File: src/rtl/alu_writeback_pkg.sv
// Shared types and constants for the ALU writeback block.
// Holds the flag bit layout that the ALU and writeback agree on.
package alu_writeback_pkg;

    // Flag vector bit positions, shared with the ALU flag inputs.
    localparam int FLAG_Z = 3;
    localparam int FLAG_N = 2;
    localparam int FLAG_C = 1;
    localparam int FLAG_O = 0;
    localparam int FLAG_W = 4;

    localparam int DATA_W = 16;

    // Packed so that bit 3 is Z and bit 0 is O, matching FLAG_*.
    typedef struct packed {
        logic z;
        logic n;
        logic c;
        logic o;
    } flags_t;

    function automatic flags_t flags_from_vec(
        input logic [FLAG_W-1:0] v
    );
        flags_t f;
        f.z = v[FLAG_Z];
        f.n = v[FLAG_N];
        f.c = v[FLAG_C];
        f.o = v[FLAG_O];
        return f;
    endfunction

endpackage

File: src/rtl/alu_writeback_if.sv
// Execute-to-writeback bundle: ALU op handshake, flush, register-file write
// port, architectural flags and buffer occupancy. master = execute side.
interface alu_writeback_if
    import alu_writeback_pkg::*;
#(
    parameter int DEPTH = 2,
    parameter int AW    = 3
);
    localparam int CW = $clog2(DEPTH) + 1;

    logic              in_valid;
    logic              alu_ready;
    logic              in_ready;
    logic [DATA_W-1:0] res;
    logic [FLAG_W-1:0] flag_next;
    logic              res_we;
    logic              flag_we;
    logic [AW-1:0]     dest;
    logic              flush;

    logic              wb_valid;
    logic              wb_ready;
    logic [DATA_W-1:0] wb_data;
    logic [AW-1:0]     wb_addr;

    logic              Zflag;
    logic              Nflag;
    logic              Cflag;
    logic              Oflag;
    logic [CW-1:0]     pending;

    modport master (
        output in_valid, alu_ready, res, flag_next,
        output res_we, flag_we, dest, flush, wb_ready,
        input  in_ready, wb_valid, wb_data, wb_addr,
        input  Zflag, Nflag, Cflag, Oflag, pending
    );

    modport slave (
        input  in_valid, alu_ready, res, flag_next,
        input  res_we, flag_we, dest, flush, wb_ready,
        output in_ready, wb_valid, wb_data, wb_addr,
        output Zflag, Nflag, Cflag, Oflag, pending
    );

endinterface

File: src/rtl/alu_writeback_fifo.sv
// wb_fifo: DEPTH-entry result buffer with count, wrapping pointers, flush.
// Ports: clk, rst, push_i/push_data_i, pop_i, flush_i, head_o, count_o, full_o.
module wb_fifo #(
    parameter int DEPTH = 2,
    parameter int W     = 19,
    localparam int PW   = $clog2(DEPTH),
    localparam int CW   = PW + 1
) (
    input  logic          clk,
    input  logic          rst,
    input  logic          push_i,
    input  logic [W-1:0]  push_data_i,
    input  logic          pop_i,
    input  logic          flush_i,
    output logic [W-1:0]  head_o,
    output logic [CW-1:0] count_o,
    output logic          full_o
);

    logic [W-1:0]  mem_q [DEPTH];
    logic [PW-1:0] wr_ptr_q, wr_ptr_d;
    logic [PW-1:0] rd_ptr_q, rd_ptr_d;
    logic [CW-1:0] count_q, count_d;
    logic          full;
    logic          empty;
    logic          do_push;
    logic          do_pop;

    assign full  = (count_q == CW'(DEPTH));
    assign empty = (count_q == '0);

    // Guard against overflow/underflow even if the caller misbehaves.
    assign do_push = push_i & ~full;
    assign do_pop  = pop_i & ~empty;

    always_comb begin
        wr_ptr_d = wr_ptr_q;
        rd_ptr_d = rd_ptr_q;
        count_d  = count_q;
        if (flush_i) begin
            wr_ptr_d = '0;
            rd_ptr_d = '0;
            count_d  = '0;
        end else begin
            // DEPTH is a power of two, so pointers wrap naturally.
            if (do_push) wr_ptr_d = wr_ptr_q + PW'(1);
            if (do_pop)  rd_ptr_d = rd_ptr_q + PW'(1);
            unique case ({do_push, do_pop})
                2'b10:   count_d = count_q + CW'(1);
                2'b01:   count_d = count_q - CW'(1);
                default: count_d = count_q;
            endcase
        end
    end

    always_ff @(posedge clk or posedge rst) begin
        if (rst) begin
            wr_ptr_q <= '0;
            rd_ptr_q <= '0;
            count_q  <= '0;
        end else begin
            wr_ptr_q <= wr_ptr_d;
            rd_ptr_q <= rd_ptr_d;
            count_q  <= count_d;
        end
    end

    // Data storage carries no reset; validity is tracked by count_q.
    always_ff @(posedge clk) begin
        if (do_push && !flush_i) begin
            mem_q[wr_ptr_q] <= push_data_i;
        end
    end

    assign head_o  = mem_q[rd_ptr_q];
    assign count_o = count_q;
    assign full_o  = full;

endmodule

File: src/rtl/alu_writeback.sv
// ALU writeback: accepts completed ALU ops, updates flags, buffers results.
// Ports: clk, rst, bus (alu_writeback_if.slave: op in, reg-file write out).
module alu_writeback
    import alu_writeback_pkg::*;
#(
    parameter int DEPTH = 2,
    parameter int AW    = 3
) (
    input  logic           clk,
    input  logic           rst,
    alu_writeback_if.slave bus
);

    localparam int W  = AW + DATA_W;
    localparam int CW = $clog2(DEPTH) + 1;

    logic          live_q;
    flags_t        flags_q, flags_d;
    logic          in_ready;
    logic          accept;
    logic          push;
    logic          pop;
    logic          full;
    logic          wb_valid;
    logic [W-1:0]  head;
    logic [CW-1:0] count;

    // live_q keeps in_ready low during reset and raises it one edge later.
    // in_ready depends on registered state only, so a pop never re-opens
    // a full buffer within the same cycle.
    assign in_ready = live_q & ~full;
    assign accept   = bus.in_valid & bus.alu_ready & in_ready;
    assign push     = accept & bus.res_we;
    assign wb_valid = (count != '0);
    assign pop      = wb_valid & bus.wb_ready;

    always_comb begin
        flags_d = flags_q;
        if (accept && bus.flag_we) begin
            flags_d = flags_from_vec(bus.flag_next);
        end
    end

    always_ff @(posedge clk or posedge rst) begin
        if (rst) begin
            live_q  <= 1'b0;
            flags_q <= '0;
        end else begin
            live_q  <= 1'b1;
            flags_q <= flags_d;
        end
    end

    wb_fifo #(
        .DEPTH (DEPTH),
        .W     (W)
    ) u_fifo (
        .clk         (clk),
        .rst         (rst),
        .push_i      (push),
        .push_data_i ({bus.dest, bus.res}),
        .pop_i       (pop),
        .flush_i     (bus.flush),
        .head_o      (head),
        .count_o     (count),
        .full_o      (full)
    );

    assign bus.in_ready = in_ready;
    assign bus.wb_valid = wb_valid;
    assign bus.wb_data  = head[DATA_W-1:0];
    assign bus.wb_addr  = head[W-1 -: AW];
    assign bus.pending  = count;
    assign bus.Zflag    = flags_q.z;
    assign bus.Nflag    = flags_q.n;
    assign bus.Cflag    = flags_q.c;
    assign bus.Oflag    = flags_q.o;

endmodule
File: src/flat_wrapper.sv
// flat-port wrapper written by rule: the top's interface ports become plain ports
module alu_writeback_flat import alu_writeback_pkg::*;
#(
    parameter int DEPTH = 2,
    parameter int AW    = 3
)
  (clk, rst, bus_in_valid, bus_alu_ready, bus_res, bus_flag_next, bus_res_we, bus_flag_we, bus_dest, bus_flush, bus_wb_ready, bus_in_ready, bus_wb_valid, bus_wb_data, bus_wb_addr, bus_Zflag, bus_Nflag, bus_Cflag, bus_Oflag, bus_pending);
  alu_writeback_if #(.DEPTH(DEPTH), .AW(AW)) bus_i ();
  input  logic clk;
  input  logic rst;
  input wire logic [$bits(bus_i.in_valid)-1:0] bus_in_valid;
  input wire logic [$bits(bus_i.alu_ready)-1:0] bus_alu_ready;
  input wire logic [$bits(bus_i.res)-1:0] bus_res;
  input wire logic [$bits(bus_i.flag_next)-1:0] bus_flag_next;
  input wire logic [$bits(bus_i.res_we)-1:0] bus_res_we;
  input wire logic [$bits(bus_i.flag_we)-1:0] bus_flag_we;
  input wire logic [$bits(bus_i.dest)-1:0] bus_dest;
  input wire logic [$bits(bus_i.flush)-1:0] bus_flush;
  input wire logic [$bits(bus_i.wb_ready)-1:0] bus_wb_ready;
  output wire logic [$bits(bus_i.in_ready)-1:0] bus_in_ready;
  output wire logic [$bits(bus_i.wb_valid)-1:0] bus_wb_valid;
  output wire logic [$bits(bus_i.wb_data)-1:0] bus_wb_data;
  output wire logic [$bits(bus_i.wb_addr)-1:0] bus_wb_addr;
  output wire logic [$bits(bus_i.Zflag)-1:0] bus_Zflag;
  output wire logic [$bits(bus_i.Nflag)-1:0] bus_Nflag;
  output wire logic [$bits(bus_i.Cflag)-1:0] bus_Cflag;
  output wire logic [$bits(bus_i.Oflag)-1:0] bus_Oflag;
  output wire logic [$bits(bus_i.pending)-1:0] bus_pending;
  assign bus_i.in_valid = bus_in_valid;
  assign bus_i.alu_ready = bus_alu_ready;
  assign bus_i.res = bus_res;
  assign bus_i.flag_next = bus_flag_next;
  assign bus_i.res_we = bus_res_we;
  assign bus_i.flag_we = bus_flag_we;
  assign bus_i.dest = bus_dest;
  assign bus_i.flush = bus_flush;
  assign bus_i.wb_ready = bus_wb_ready;
  assign bus_in_ready = bus_i.in_ready;
  assign bus_wb_valid = bus_i.wb_valid;
  assign bus_wb_data = bus_i.wb_data;
  assign bus_wb_addr = bus_i.wb_addr;
  assign bus_Zflag = bus_i.Zflag;
  assign bus_Nflag = bus_i.Nflag;
  assign bus_Cflag = bus_i.Cflag;
  assign bus_Oflag = bus_i.Oflag;
  assign bus_pending = bus_i.pending;
  alu_writeback #(.DEPTH(DEPTH), .AW(AW)) u_core (.clk(clk), .rst(rst), .bus(bus_i));
endmodule
File: config.mk
export PLATFORM = ihp-sg13g2
export DESIGN_NAME = alu_writeback_flat
export DESIGN_NICKNAME = d
export VERILOG_FILES = /design/src/rtl/alu_writeback_pkg.sv /design/src/rtl/alu_writeback_if.sv /design/src/rtl/alu_writeback_fifo.sv /design/src/rtl/alu_writeback.sv /design/src/flat_wrapper.sv
export SDC_FILE = /design/constraint.sdc
export NUM_CORES = 1
export LEC_CHECK = 0
export BUFFER_PORTS_ARGS = -buffer_cell sg13g2_buf_2
export CAP_MARGIN = 30
export CORE_UTILIZATION = 48
export CTS_CLUSTER_DIAMETER = 40
export DETAILED_ROUTE_END_ITERATION = 8
export GPL_TIMING_DRIVEN = 0
export PLACE_DENSITY_LB_ADDON = 0.25
export SETUP_SLACK_MARGIN = 0.3
export SLEW_MARGIN = 15
export SYNTH_ARGS = -nofsm -noshare
export SYNTH_HDL_FRONTEND = slang
export SYNTH_HIERARCHICAL = 1
export SYNTH_SLANG_ARGS = --single-unit
File: constraint.sdc
create_clock -name clk -period 1.4 [get_ports clk]
set_clock_uncertainty 0.2 [all_clocks]
set_input_delay 0.28 -clock clk [delete_from_list [all_inputs] [get_ports clk]]
set_output_delay 0.28 -clock clk [all_outputs]
set_load 0.02 [all_outputs]
File: ihp-sg13g2_excerpts/config.mk
# From ihp-sg13g2/config.mk (excerpt)
# A value set with ?= is a default, which the design's own settings replace.
export DONT_USE_CELLS += \
sg13g2_lgcp_1 \
sg13g2_sighold \
sg13g2_slgcp_1 \
sg13g2_dfrbp_2
export MIN_ROUTING_LAYER    ?= Metal2
export MAX_ROUTING_LAYER    ?= Metal5
File: ihp-sg13g2_excerpts/tech.lef
# From ihp-sg13g2/lef/sg13g2_tech.lef (excerpt)
LAYER Metal2
  TYPE ROUTING ;
  DIRECTION VERTICAL ;
  PITCH 0.48 ;
  WIDTH 0.20 ;
END Metal2
LAYER Metal3
  TYPE ROUTING ;
  DIRECTION HORIZONTAL ;
  PITCH 0.42 ;
  WIDTH 0.20 ;
END Metal3
LAYER Metal4
  TYPE ROUTING ;
  DIRECTION VERTICAL ;
  PITCH 0.48 ;
  WIDTH 0.20 ;
END Metal4
LAYER Metal5
  TYPE ROUTING ;
  DIRECTION HORIZONTAL ;
  PITCH 0.42 ;
  WIDTH 0.20 ;
END Metal5
# From ihp-sg13g2/lef/sg13g2_stdcell.lef (excerpt)
SITE CoreSite
  CLASS CORE ;
  SIZE 0.48 BY 3.78 ;
END CoreSite
File: ihp-sg13g2_excerpts/setRC.tcl
# From ihp-sg13g2/setRC.tcl (excerpt)
# Resistance in kohm and capacitance in pF, per um of wire. Final timing uses extracted values instead.
set_layer_rc -layer Metal2 -resistance 2.53519E-03 -capacitance 1.69121E-04
set_layer_rc -layer Metal3 -resistance 1.54329E-03 -capacitance 1.82832E-04
set_layer_rc -layer Metal4 -resistance 6.31424E-04 -capacitance 1.66454E-04
set_layer_rc -layer Metal5 -resistance 6.84051E-04 -capacitance 8.57431E-05
set_wire_rc -signal -resistance 2.07259E-03 -capacitance 1.73072E-04
set_wire_rc -clock -resistance 2.48603E-03 -capacitance 1.44812E-04
File: ihp-sg13g2_excerpts/cells.lib
/* Parts of the Liberty data used for synthesis and timing (excerpt, values as in the source). It
   holds, for a selection of cell families, the type with the most instances after synthesis (run
   1). It also covers part of the worst setup path after synthesis (run 1). Delay tables are given
   for some arcs of that path, cut to the rows and columns near its slews and loads. Where several
   tables fit an arc's edges, the slowest sets its delay; tables that set no delay on this path are
   left out. Further tables are examples, with their first few index points only. Everything else is
   left out. */
/* ihp-sg13g2/lib/sg13g2_stdcell_typ_1p20V_25C.lib */
library (sg13g2_stdcell_typ_1p20V_25C) {
  delay_model : table_lookup;
  capacitive_load_unit (1,pf);
  leakage_power_unit : "1pW";
  time_unit : "1ns";
  voltage_unit : "1V";
  input_threshold_pct_fall : 50;
  input_threshold_pct_rise : 50;
  nom_temperature : 25;
  nom_voltage : 1.2;
  output_threshold_pct_fall : 50;
  output_threshold_pct_rise : 50;
  slew_lower_threshold_pct_fall : 20;
  slew_lower_threshold_pct_rise : 20;
  slew_upper_threshold_pct_fall : 80;
  slew_upper_threshold_pct_rise : 80;
  operating_conditions (sg13g2_stdcell_typ_1p20V_25C) {
    process : 1;
    temperature : 25;
    voltage : 1.2;
  }
  lu_table_template (TIMING_DELAY_7x7ds1) {
    variable_1 : input_net_transition;
    variable_2 : total_output_net_capacitance;
  }
  power_lut_template (passive_POWER_7x1ds1) {
    variable_1 : input_transition_time;
  }
  cell (sg13g2_a21oi_1) {
    area : 9.072;
    cell_leakage_power : 114.477;
    pin (Y) {
      direction : "output";
      function : "!((A1*A2)+B1)";
    }
    pin (A1) {
      direction : "input";
      capacitance : 0.00301392;
    }
    pin (A2) {
      direction : "input";
      capacitance : 0.00304949;
    }
    pin (B1) {
      direction : "input";
      capacitance : 0.00287829;
    }
  }
  cell (sg13g2_buf_8) {
    area : 23.5872;
    cell_leakage_power : 692.69;
    pin (X) {
      direction : "output";
      function : "A";
      timing () {
        related_pin : "A";
        timing_sense : positive_unate;
        timing_type : combinational;
        cell_rise (TIMING_DELAY_7x7ds1) {
          index_1 ("0.0186, 0.0966, 0.174, 0.3294");
          index_2 ("0.001, 0.1872");
          values ( \
            "0.0558704, 0.128711", \
            "0.0936785, 0.167695", \
            "0.118276, 0.194256", \
            "0.153844, 0.234287" \
          );
        }
      }
    }
    pin (A) {
      direction : "input";
      capacitance : 0.00856578;
    }
  }
  cell (sg13g2_dfrbpq_1) {
    area : 48.9888;
    cell_leakage_power : 510.516;
    pin (Q) {
      direction : "output";
      function : "IQ";
      timing () {
        related_pin : "CLK";
        timing_sense : non_unate;
        timing_type : rising_edge;
        cell_rise (TIMING_DELAY_7x7ds1) {
          index_1 ("0.0186, 0.0966");
          index_2 ("0.039, 0.0648, 0.108");
          values ( \
            "0.264872, 0.336742, 0.456284", \
            "0.303134, 0.374646, 0.494267" \
          );
        }
      }
    }
    pin (CLK) {
      direction : "input";
      capacitance : 0.00276968;
      internal_power () {
        rise_power (passive_POWER_7x1ds1) {
          index_1 ("0.0186, 0.0966");
          values ( \
            "0.0110468, 0.0106605" \
          );
        }
      }
    }
    pin (D) {
      direction : "input";
      capacitance : 0.00141962;
    }
    pin (RESET_B) {
      direction : "input";
      capacitance : 0.00508666;
    }
    ff (IQ,IQN) {
      clear : "RESET_B'";
      clocked_on : "CLK";
      next_state : "D";
    }
  }
  cell (sg13g2_inv_1) {
    area : 5.4432;
    cell_leakage_power : 63.0032;
    pin (Y) {
      direction : "output";
      function : "!(A)";
    }
    pin (A) {
      direction : "input";
      capacitance : 0.00286745;
    }
  }
  cell (sg13g2_mux2_1) {
    area : 18.144;
    cell_leakage_power : 246.339;
    pin (X) {
      direction : "output";
      function : "(!S*A0)+(S*A1)";
      timing () {
        related_pin : "S";
        timing_sense : negative_unate;
        timing_type : combinational;
        when : "(A0 * !A1)";
        cell_fall (TIMING_DELAY_7x7ds1) {
          index_1 ("0.0186, 0.0966");
          index_2 ("0.001, 0.0234, 0.039");
          values ( \
            "0.138607, 0.204684, 0.240811", \
            "0.171992, 0.237997, 0.274246" \
          );
        }
      }
    }
    pin (A0) {
      direction : "input";
      capacitance : 0.00278055;
    }
    pin (A1) {
      direction : "input";
      capacitance : 0.00288461;
    }
    pin (S) {
      direction : "input";
      capacitance : 0.00505031;
    }
  }
  cell (sg13g2_nand2b_2) {
    area : 14.5152;
    pin (Y) {
      direction : "output";
      function : "!(!A_N*B)";
      timing () {
        related_pin : "A_N";
        timing_sense : positive_unate;
        timing_type : combinational;
        cell_rise (TIMING_DELAY_7x7ds1) {
          index_1 ("0.0966, 0.174, 0.3294");
          index_2 ("0.001, 0.0468, 0.078");
          values ( \
            "0.107314, 0.176272, 0.219833", \
            "0.133942, 0.204032, 0.247426", \
            "0.172589, 0.24539, 0.288625" \
          );
        }
      }
    }
    pin (A_N) {
      direction : "input";
      capacitance : 0.00219968;
    }
    pin (B) {
      direction : "input";
      capacitance : 0.00561566;
    }
  }
  cell (sg13g2_nor4_2) {
    area : 21.7728;
    pin (Y) {
      direction : "output";
      function : "!(A+B+C+D)";
      timing () {
        related_pin : "C";
        timing_sense : negative_unate;
        timing_type : combinational;
        cell_rise (TIMING_DELAY_7x7ds1) {
          index_1 ("0.0186, 0.0966, 0.174");
          index_2 ("0.001, 0.0468");
          values ( \
            "0.0914896, 0.366506", \
            "0.115165, 0.392629", \
            "0.13108, 0.416917" \
          );
        }
      }
    }
    pin (A) {
      direction : "input";
      capacitance : 0.00575888;
    }
    pin (B) {
      direction : "input";
      capacitance : 0.00571716;
    }
    pin (C) {
      direction : "input";
      capacitance : 0.00567206;
    }
    pin (D) {
      direction : "input";
      capacitance : 0.00553397;
    }
  }
}
Word level (Yosys, flattened, before mapping). Memory sizes are Yosys's and may differ from the RTL's. Index checks and enable logic that the tools add are counted.

Memories kept: 1. RAM bits: 38. Bits in latches: 0. Output and inout port bits: 27. Register bits: 9. ROM bits: 0.

Memories: u_core.u_fifo.mem_q (depth 2, bits a word 19, read ports 1, clocked after Yosys merged registers in 0, write ports 1, RTL line alu_writeback_fifo.sv:20) `logic [W-1:0] mem_q [DEPTH];`.

Mux-type cells: 8. Multiply operators: 0. Eq/ne operators: 3. Magnitude comparators: 0. Add/subtract/negate cells: 4. Reduce and logical (&&, ||, !) cells: 8. Bitwise operators: 9. Shift operators: 0. Div/mod/pow operators: 0.

Operators by type and width (number): 1-bit bitwise AND (7); 1-bit two-way mux (6); 2-bit nonzero test (3); 2-bit == test (second input constant) (2); 2-bit case mux with 2 select lines (1); 3-bit nonzero test (1); 1-bit adder (second input constant) (2); 2-bit by 1-bit adder with 2-bit output (second input constant) (1); 2-bit by 1-bit == test with 1-bit output (second input constant) (1); 1-bit logical AND (2); 2-bit zero test (1); 2-bit two-way mux (1); 1-bit NOT (2); 2-bit by 1-bit subtractor with 2-bit output (second input constant) (1); 1-bit zero test (1).

Longest topological paths before layout. Gate-level depths: netlist (run 1).

Depth in word-level cells: 9. Mapped depth: 9. Depth with buffers taken out: 7.

Hierarchy. Netlist (run 1), hierarchy kept.

Modules (own cells, without submodules): wb_fifo (cells an instance 130, area each 3445.5 um2, instances 1, sequential area each 2057.5 um2); alu_writeback (cells an instance 17, area each 390.1 um2, instances 1, sequential area each 244.9 um2).

Worst setup path before layout (run 1). Ideal clock, no wire load.

Path type: register to register. From: reg u_core.u_fifo.count_q[0] (netlist: u_core/u_fifo/count_o[0]). To: mem u_core.u_fifo.mem_q[0][10]. Data required time: 1.078 ns. Arrival: 1.411 ns. Library setup time: 0.122 ns. Slack: -0.333 ns. Path buffers: 2. Cell stages (with the launch flop): 10. Cells stage by stage: dfrbpq_1 > nand2b_2 > inv_2 > nor2b_2 > and4_1 > inv_1 > nor4_2 > buf_8 > buf_8 > mux2_1.

Longest elaborated chain between the ends: 9.

Ends and longest elaborated chain: start, declared (RTL line alu_writeback_fifo.sv:23) `logic [CW-1:0] count_q, count_d;`; start signal, assigned (RTL line alu_writeback_fifo.sv:64) `count_q <= count_d;`; 2-bit == test (RTL line alu_writeback_fifo.sv:29) `assign full = (count_q == CW'(DEPTH));`; net u_core.full (RTL line alu_writeback.sv:23) `logic full;`; 1-bit NOT (RTL line alu_writeback.sv:31) `assign in_ready = live_q & ~full;`; 1-bit bitwise AND (RTL line alu_writeback.sv:31); net bus_in_ready (RTL line flat_wrapper.sv:20) `output wire logic [$bits(bus_i.in_ready)-1:0] bus_in_ready;`; 1-bit bitwise AND (RTL line alu_writeback.sv:32) `assign accept = bus.in_valid & bus.alu_ready & in_ready;`; 1-bit bitwise AND (RTL line alu_writeback.sv:33) `assign push = accept & bus.res_we;`; net u_core.push (RTL line alu_writeback.sv:21) `logic push;`; 1-bit bitwise AND (RTL line alu_writeback_fifo.sv:33) `assign do_push = push_i & ~full;`; 1-bit logical AND (RTL line alu_writeback_fifo.sv:70) `if (do_push && !flush_i) begin`; 1-bit two-way mux (RTL line alu_writeback_fifo.sv:70); 1-bit two-way mux (not written as such) (RTL line alu_writeback_fifo.sv:71) `mem_q[wr_ptr_q] <= push_data_i;`; end, declared (RTL line alu_writeback_fifo.sv:20).

The timed path passes the listed nets, and every way through them passes these cells.

Worst setup path in the final report (run 1).
From: reg u_core.u_fifo.count_q[0] (netlist: u_core/u_fifo/count_o[0]). To: mem u_core.u_fifo.mem_q[0][17].

Longest elaborated chain between the ends: 9.

Ends and longest elaborated chain (RTL line): 2-bit == test (alu_writeback_fifo.sv:29); net u_core.full (alu_writeback.sv:23); 1-bit NOT (alu_writeback.sv:31); 1-bit bitwise AND (alu_writeback.sv:31); 1-bit bitwise AND (alu_writeback.sv:32); 1-bit bitwise AND (alu_writeback.sv:33); net u_core.push (alu_writeback.sv:21); 1-bit bitwise AND (alu_writeback_fifo.sv:33); 1-bit logical AND (alu_writeback_fifo.sv:70); 1-bit two-way mux (alu_writeback_fifo.sv:70); 1-bit two-way mux (not written as such) (alu_writeback_fifo.sv:71).

The timed path passes the listed nets, and every way through them passes these cells.

Use of the excerpt's cells after synthesis (run 1).
Instances and area: mux2_1 (number 62, area of all instances 1124.9 um2); dfrbpq_1 (number 47, area of all instances 2302.5 um2); inv_1 (number 5, area of all instances 27.2 um2); a21oi_1 (number 4, area of all instances 36.3 um2); buf_8 (number 3, area of all instances 70.8 um2); nor4_2 (number 1, area of all instances 21.8 um2); nand2b_2 (number 1, area of all instances 14.5 um2); types not in the excerpt (17) (number 24, area of all instances 237.7 um2); total (number 147, area of all instances 3835.6 um2).

Cell delays on the worst setup path before layout (run 1). Ideal clock, no wire load.

Path type: register to register. Launch clock arrival: 0.0000 ns.

Arcs: dfrbpq_1 (arc CLK to Q, transitions rise to rise, slew at the input 0.0000 ns, fanout 8, output load 0.0397 pF, arc delay 0.2576 ns, arrival at the output 0.2576 ns); nand2b_2 (arc A_N to Y, transitions rise to rise, slew at the input 0.1683 ns, fanout 4, output load 0.0147 pF, arc delay 0.1529 ns, arrival at the output 0.4106 ns); inv_2 (arc A to Y, transitions rise to fall, slew at the input 0.0595 ns, fanout 3, output load 0.0140 pF, arc delay 0.0459 ns, arrival at the output 0.4564 ns); nor2b_2 (arc A to Y, transitions fall to rise, slew at the input 0.0342 ns, fanout 3, output load 0.0257 pF, arc delay 0.1098 ns, arrival at the output 0.5662 ns); and4_1 (arc D to X, transitions rise to rise, slew at the input 0.1234 ns, fanout 8, output load 0.0238 pF, arc delay 0.2594 ns, arrival at the output 0.8256 ns); inv_1 (arc A to Y, transitions rise to fall, slew at the input 0.1180 ns, fanout 2, output load 0.0089 pF, arc delay 0.0726 ns, arrival at the output 0.8982 ns); nor4_2 (arc C to Y, transitions fall to rise, slew at the input 0.0516 ns, fanout 1, output load 0.0087 pF, arc delay 0.1480 ns, arrival at the output 1.0462 ns); buf_8 (arc A to X, transitions rise to rise, slew at the input 0.1367 ns, fanout 10, output load 0.0546 pF, arc delay 0.1280 ns, arrival at the output 1.1742 ns); buf_8 (arc A to X, transitions rise to rise, slew at the input 0.0449 ns, fanout 10, output load 0.0510 pF, arc delay 0.0883 ns, arrival at the output 1.2625 ns); mux2_1 (arc S to X, transitions rise to fall, slew at the input 0.0395 ns, fanout 1, output load 0.0014 pF, arc delay 0.1488 ns, arrival at the output 1.4113 ns).

Arrival: 1.4113 ns. Data required time: 1.0784 ns. Slack: -0.3330 ns.

==> reports/results.md, run 1 <==
### Synth
* **count of warnings emitted by yosys** 5
* **fraction of synthesized cell area taken by the top area cell type** 60.0%
* **Post-Syn Area per Cell** 26.1 sq um
* **Post-Syn Instances** 147
* **post-synthesis register bit count** 47
* **post-synth cell types** 24
* **share of the yosys chip area belonging to registers** 60.0%
* **mapped cell area** 3840 sq um
* **area leader, netlist** dfrbpq_1
* **Synth area leaders** dfrbpq_1, mux2_1, buf_8

### Final layout
* **proportion of layout cells with a drive suffix above 1** 37.0%
* **layout overhead on the synthesized area** 57.4%
* **Layout fillers** 274
* **number of antenna diodes** 0
* **final std cells w/o fill** 292
* **design area** 6040 sq um
* **total number of nets in the final design** 319

### Power
* **switching portion of total power** 18.2%
* **share of total power in combinational logic** 21.3%
* **internal power of the cells** 2810 uW
* **share of total power in the clock network** 16.8%
* **Reg power frac** 61.8%
* **switching component of the power** 626 uW
* **PD cells** 569 nW/um^2
* **static power due to leakage** 0.177 uW
* **Power Total** 3440 uW
* **VDD IR-drop max** 3.19 mV

### STA
* **final count of hold timing violations** 0
* **final worst path period need** 1.52 ns
* **unrepaired setup endpoints after global routing** true
* **number of max-fanout violations in the final report** 0
* **final setup vio count** 37
* **Fmax achieved** 0.657 GHz
* **transition time of the tightest slew-check pin** 0.136 ns
* **Final Max Slew Viols** 0
* **Final period util** 109%
* **headroom to the max-slew limit** 94.6%
* **final setup margin** -0.122 ns

### Floorplanning
* **placeable core region** 7720 sq um
* **Die Height** 124 um
* **site row count** 23
* **Die Outline Area** 15,500 sq um
* **horizontal extent of the die** 124 um
* **initial core utilization** 49.7%
* **IO Count** 58
* **# Taps** 0

### Clock tree
* **Inserted Clock Buffers** 9
* **TritonCTS clock tree** done
* **CTS max path bufs** 2
* **number of clock sinks seen by CTS** 47
* **library cell used as clock root buffer** buf_4
* **H-tree lvl count** 3
* **clock-pin slew of the registers on the worst-case setup and hold paths** 0.05 ns
* **clock latency of the later-clocked register in the worst-skew pair** 0.23 ns

### Drt
* **First-pass DRT Iterations** 4
* **count of vias placed by the detailed router** 1,472
* **detailed-route DRC error count** 0
* **mean number of vias per cell** 5.04
* **number of design-rule violations left by the first detailed-router iteration** 50
* **DRT Wirelength** 7690 um
* **routed length on Metal2** 4590 um
* **antenna violation net count after detailed routing** 0
* **Metal3 WL** 2940 um
* **average wire per cell in the routed design** 26.3 um
* **Metal4 routed WL** 155 um

### Job
* **max-capacitance violation count** 0

### Placed design
* **HPWL Detailed** 4830 um
* **routability congestion estimate from global placement** 0.545
* **Placed Cells** 247
* **count of input and output buffers** 57
* **area of placed instances** 4720 sq um

### Global route
* **maximum number of pins on one net before global-route repair** 9
* **antenna violations before repair** 0
* **via count of the first global-routing pass** 1,609
* **wire length of the first global-routing pass** 11,400 um
* **final global-route overflow total** 0
* **Tot GR Track Use** 6.92%

### Worst setup path
* **maximum fanout count along the critical path** 8
* **required time of the critical path** 1.32 ns
* **cell chain of the critical path** nand2b_2 > inv_2 > nor2b_2 > and4_2 > inv_2 > nor4_2 > buf_8 > buf_16 > buf_16 > buf_16 > mux2_1
* **crit path max-delay cell type** and4_2
* **crit path DAT** 1.44 ns
* **startpoint kind of the worst setup timing path** flip-flop
* **start-to-end type of the worst setup path** reg2reg
* **critical path's most frequent cell** buf_16
* **critical path endpoint category** flip-flop
* **kind of cell with the highest combined delay on the critical path** simple AND/OR/NAND/NOR gates
* **stage delay of the slowest cell on the critical path** 0.20 ns
* **worst path bufs/invs** 6

### Worst hold path
* **class of the tightest hold or removal check** in2reg

### Outcome
* **result of the run** finished with violations
* **violations in the final reports** negative setup slack

[cells by family after synthesis]
| kind of cell | after synthesis | synth area share, % |
|---|---|---|
| and+or+nand+nor | 16 | 4.64 |
| buffers and inverters | 12 | 3.50 |
| other | 2 | 0.378 |
| DFF | 47 | 60.0 |
| xor gates and xnor gates | 1 | 0.378 |
| muxes | 62 | 29.3 |
| AOI/OAI and AO/OA | 7 | 1.75 |
[final timing paths]
check                           depth (start not counted)                        from  slack, ns                          to
worst min-delay path                                    2            bus_flag_next[3]       0.04            u_core/bus.Zflag
worst max-delay path                                   11    u_core/u_fifo/count_o[0]      -0.12  u_core/u_fifo/mem_q[0][17]
max in group asynchronous                               2                         rst       0.82    u_core/u_fifo/count_o[0]
worst min register to register                          1  u_core/u_fifo/mem_q[1][15]       0.12  u_core/u_fifo/mem_q[1][15]
worst max register to register                         11    u_core/u_fifo/count_o[0]      -0.12  u_core/u_fifo/mem_q[0][17]
min in group asynchronous                               2                         rst       0.15               u_core/live_q
[cell usage after synthesis]
| cell | n |
|---|---|
| a21o_1 | 1 |
| a21oi_1 | 4 |
| and2_1 | 1 |
| and4_1 | 1 |
| buf_1 | 2 |
| buf_4 | 1 |
| buf_8 | 3 |
| dfrbpq_1 | 47 |
| inv_1 | 5 |
| inv_2 | 1 |
| mux2_1 | 62 |
| nand2_1 | 1 |
| nand2b_1 | 2 |
| nand2b_2 | 1 |
| nand3_1 | 1 |
| nand3b_1 | 2 |
| nand4_1 | 2 |
| nor2_1 | 2 |
| nor2b_2 | 1 |
| nor4_2 | 1 |
| o21ai_1 | 2 |
| or2_1 | 1 |
| tiehi | 2 |
| xor2_1 | 1 |
[cell type report]
| cell class | count | area, sq um | share of cell area [%] |
|---|---|---|---|
| repair buffers | 93 | 1660 | 27.4 |
| tie cells | 39 | 283 | 4.69 |
| inverters | 6 | 41.7 | 0.691 |
| clock inverters | 1 | 5.44 | 0.0902 |
| plain buffers | 6 | 176 | 2.92 |
| flip-flops and latches | 47 | 2310 | 38.2 |
| clock buffers | 14 | 167 | 2.77 |
| multi-input cells | 86 | 1400 | 23.2 |
[power groups by stage]
| stage | clock network [uW] | registers [uW] | logic, uW |
|---|---|---|---|
| final | 579 | 2120 | 733 |
| after global routing | 646 | 2140 | 779 |
| after CTS | 585 | 2120 | 712 |
| after detailed placement | 0 | 2150 | 482 |
| after global placement | 0 | 2140 | 476 |
| after floorplan | 0 | 2140 | 289 |
[what timing repair did]
| item | in CTS | in global routing |
|---|---|---|
| setup buffers | 19 | 9 |
| hold buffers | 0 | 2 |
| endpoints found under the hold margin | 0 | 3 |
| endpoints found under the setup margin | 66 | 69 |
| pin swaps | 7 | 3 |
| resized for setup | 58 | 29 |
[per-layer routing]
layer	share of wire, %	GRT usage, %	up-vias
Metal1	-	-	811
Metal2	60	19.1	637
Metal3	38	9.79	24
Metal4	2.0	0	0
Metal5	0	0	-
[through the flow]
step                hold slack [ns]  TNS, ns  setup slack, ns  util, %
global route                 0.0197    -5.09           -0.188     78.2
finish                       0.0428    -2.38           -0.122     78.2
CTS                         0.00687    -3.02           -0.142     73.9
floorplan                    0.0986    -4.95           -0.214        -
global placement              0.108    -4.03           -0.196     60.5
detailed placement            0.111   -18.60           -0.809     61.1
[registers in the layout, summed over array words and instances, names as in the netlist]
| signal | count |
|---|---|
| u_core/u_fifo/mem_q | 38 |
| u_core/u_fifo/count_o | 2 |
| u_core/bus.Cflag | 1 |
| u_core/bus.Nflag | 1 |
| u_core/bus.Oflag | 1 |
| u_core/bus.Zflag | 1 |
| u_core/live_q | 1 |
| u_core/u_fifo/rd_ptr_q | 1 |
| u_core/u_fifo/wr_ptr_q | 1 |
[layout by cell type (no fill, tap or decap)]
cell type,instances
nor2_1,1
and2_1,1
nand4_1,2
nor2b_2,1
inv_1,4
nand2b_2,1
dfrbpq_1,44
o21ai_1,2
dfrbpq_2,3
nor2_2,1
mux2_1,62
buf_8,39
nand2b_1,2
buf_2,35
dlygate4sd3_1,2
tiehi,39
inv_2,2
nand2_2,1
nor4_2,1
a21o_1,1
nand3_1,1
xor2_1,1
and4_2,1
buf_16,10
a21oi_2,1
inv_4,1
or2_1,1
nand3b_1,2
buf_4,11
a21oi_1,3
buf_1,16
Power figures use the tool's default switching activity.
==> inputs of run 2 (changes only) <==
REMOVE_ABC_BUFFERS = 1   (was unset)
==> run 2 against run 1 <==
  * The flow still finishes with violations (negative setup slack)
  * Sequential power hardly changed
  * Cell area is 5.4% lower
  * Via count down 6.0%
  * Die area did not move
  * Worst hold slack lost 0.0044 ns
  * Worst setup slack gained 0.11 ns
  * Sequential cell count is the same
  * First-iteration DRC count rose by 10%
  * Register-to-register slack better by 0.11 ns
  * Clock power is 9.5% lower
  * Maximum frequency grew 8.0%
  * Largest power group unchanged
==> reports/results.md, run 2 (synthesized netlist as in run 1, its figures left out) <==
### Drt
* **mean number of vias per cell** 4.98, -1.2%
* **number of design-rule violations left by the first detailed-router iteration** 55, +10%
* **average wire per cell in the routed design** 24.6 um, -6.4%
* **detailed-route DRC error count** 0, unchanged
* **DRT Wirelength** 6850 um, -11%
* **Metal3 WL** 2830 um, -3.6%
* **Metal4 routed WL** 64 um, -59%
* **First-pass DRT Iterations** 4, unchanged
* **antenna violation net count after detailed routing** 0, unchanged
* **routed length on Metal2** 3950 um, -14%
* **count of vias placed by the detailed router** 1,384, -6.0%

### Final layout
* **Layout fillers** 293, +6.9%
* **post-layout utilization of the core** 74.0%, -4.2 points
* **design area** 5710 sq um, -5.4%
* **total number of nets in the final design** 310, -2.8%
* **proportion of layout cells with a drive suffix above 1** 34.5%, -2.5 points
* **number of antenna diodes** 0, unchanged
* **flip-flop count of the largest register, all copies and words added** 38, unchanged
* **most common cell after layout, fill and taps aside** mux2_1
* **layout overhead on the synthesized area** 49.0%
* **commonest cells after routing, fill and taps aside** mux2_1, dfrbpq_1, tiehi, buf_2, buf_8
* **register with the most flip-flops** u_core/u_fifo/mem_q

### Worst setup path
* **start-to-end type of the worst setup path** reg2reg
* **required time of the critical path** 1.31 ns, about the same
* **startpoint kind of the worst setup timing path** flip-flop
* **crit path DAT** 1.32 ns, -0.12 ns
* **critical path endpoint category** flip-flop
* **maximum fanout count along the critical path** 8, unchanged

### Power
* **PD cells** 590 nW/um^2, +3.6%
* **static power due to leakage** 0.188 uW, +6.2%
* **VDD IR-drop max** 3.19 mV, about the same

### Global route
* **wire length of the first global-routing pass** 10,700 um, -5.9%
* **via count of the first global-routing pass** 1,609, unchanged
* **Tot GR Track Use** 6.37%, -0.54 points
* **final global-route overflow total** 0, unchanged
* **maximum number of pins on one net before global-route repair** 9, unchanged
* **antenna violations before repair** 0, unchanged

### Outcome
* **violations in the final reports** negative setup slack
* **result of the run** finished with violations

### Floorplanning
* **placeable core region** 7720 sq um, unchanged
* **site row count** 23, unchanged
* **Die Outline Area** 15,500 sq um, unchanged
* **IO Count** 58, unchanged
* **horizontal extent of the die** 124 um, unchanged
* **# Taps** 0, unchanged
* **initial core utilization** 49.7%, unchanged
* **Die Height** 124 um, unchanged

### STA
* **Setup Total Neg Slack** -0.0352 ns, +2.34 ns
* **Final period util** 101%, -8.1 points
* **Final Max Slew Viols** 0, unchanged
* **final worst path period need** 1.41 ns, -0.113 ns
* **transition time of the tightest slew-check pin** 0.158 ns, +0.0221 ns
* **headroom to the max-slew limit** 93.7%, -0.88 points
* **Fmax achieved** 0.710 GHz, +8.0%
* **final setup vio count** 10, -73%
* **Min Hold Slack** 0.0384 ns, -0.00441 ns
* **unrepaired setup endpoints after global routing** true
* **final setup margin** -0.00899 ns, +0.113 ns
* **number of max-fanout violations in the final report** 0, unchanged
* **final count of hold timing violations** 0, unchanged

### Placed design
* **routability congestion estimate from global placement** 0.527, -3.3%
* **HPWL Detailed** 4880 um, +1.0%
* **area of placed instances** 4590 sq um, -2.7%
* **pre-CTS setup slack** -0.631 ns, +0.178 ns
* **count of input and output buffers** 57, unchanged

### Clock tree
* **clock-pin slew of the registers on the worst-case setup and hold paths** 0.05 ns, about the same
* **clock latency of the later-clocked register in the worst-skew pair** 0.23 ns, about the same
* **number of clock sinks seen by CTS** 47, unchanged
* **Inserted Clock Buffers** 9, unchanged
* **library cell used as clock root buffer** buf_4
* **CTS max path bufs** 2, unchanged
* **TritonCTS clock tree** done
* **H-tree lvl count** 3, unchanged

### Worst hold path
* **class of the tightest hold or removal check** in2reg

### Job
* **max-capacitance violation count** 0, unchanged

==> run 2: layout make-up <==
cell class,count,area (sq um),share of cell area (%)
Clock buffer,9,131,2.29
Multi-Input combinational cell,86,1390,24.3
Timing Repair Buffer,90,1560,27.2
Clock inverter,1,5.44,0.0953
Sequential cell,47,2310,40.4
Tie cell,39,283,4.95
Inverter,6,41.7,0.730
==> run 2: worst paths after layout <==
| path | from | to | slack [ns] | depth (start not counted) |
|---|---|---|---|---|
| max | u_core/u_fifo/count_o[0] | u_core/u_fifo/mem_q[0][17] | -0.009 | 9 |
| min | bus_flag_next[2] | u_core/bus.Nflag | 0.04 | 2 |
| max reg2reg | u_core/u_fifo/count_o[0] | u_core/u_fifo/mem_q[0][17] | -0.009 | 9 |
| min reg2reg | u_core/u_fifo/mem_q[0][5] | u_core/u_fifo/mem_q[0][5] | 0.12 | 1 |
| max in group asynchronous | rst | u_core/bus.Cflag | 0.80 | 2 |
| min in group asynchronous | rst | u_core/u_fifo/wr_ptr_q | 0.13 | 2 |
==> run 2: power breakdown <==
group,total (uW),internal (uW),switching [uW]
clock,524,239,285
sequential,2120,2060,62.6
combinational,721,464,257
total,3370,2760,604
==> run 2: per-stage QoR <==
step                      power (uW)  std cells
final                           3370        278
after global routing            3490        278
after CTS                       3380        273
after detailed placement        2630        244
after global placement          2620        235
after floorplan                 2430        178
==> run 2: critical path: stages (launching register included) <==
cell and delay, ns:
dfrbpq_2 0.19, nand2b_2 0.09, inv_2 0.04, nor2b_2 0.05
and4_2 0.18, inv_2 0.04, nor4_2 0.13, buf_8 0.14
buf_16 0.08, mux2_1 0.15
==> run 2: per-layer routing <==
layer	vias to the layer above	GRT usage [%]	part of all wire [%]
Metal1	782	-	-
Metal2	594	16.8	58
Metal3	8	9.61	41
Metal4	0	0	0.93
Metal5	-	0	0
==> run 2: timing repair <==
| item | CTS | global route |
|---|---|---|
| hold endpoints to repair | 0 | 3 |
| hold buffers | 0 | 2 |
| endpoints found under the setup margin | 69 | 68 |
| cloned | 0 | 0 |
| pin swaps | 5 | 1 |
| resized for setup | 72 | 6 |
| setup buffers | 19 | 3 |
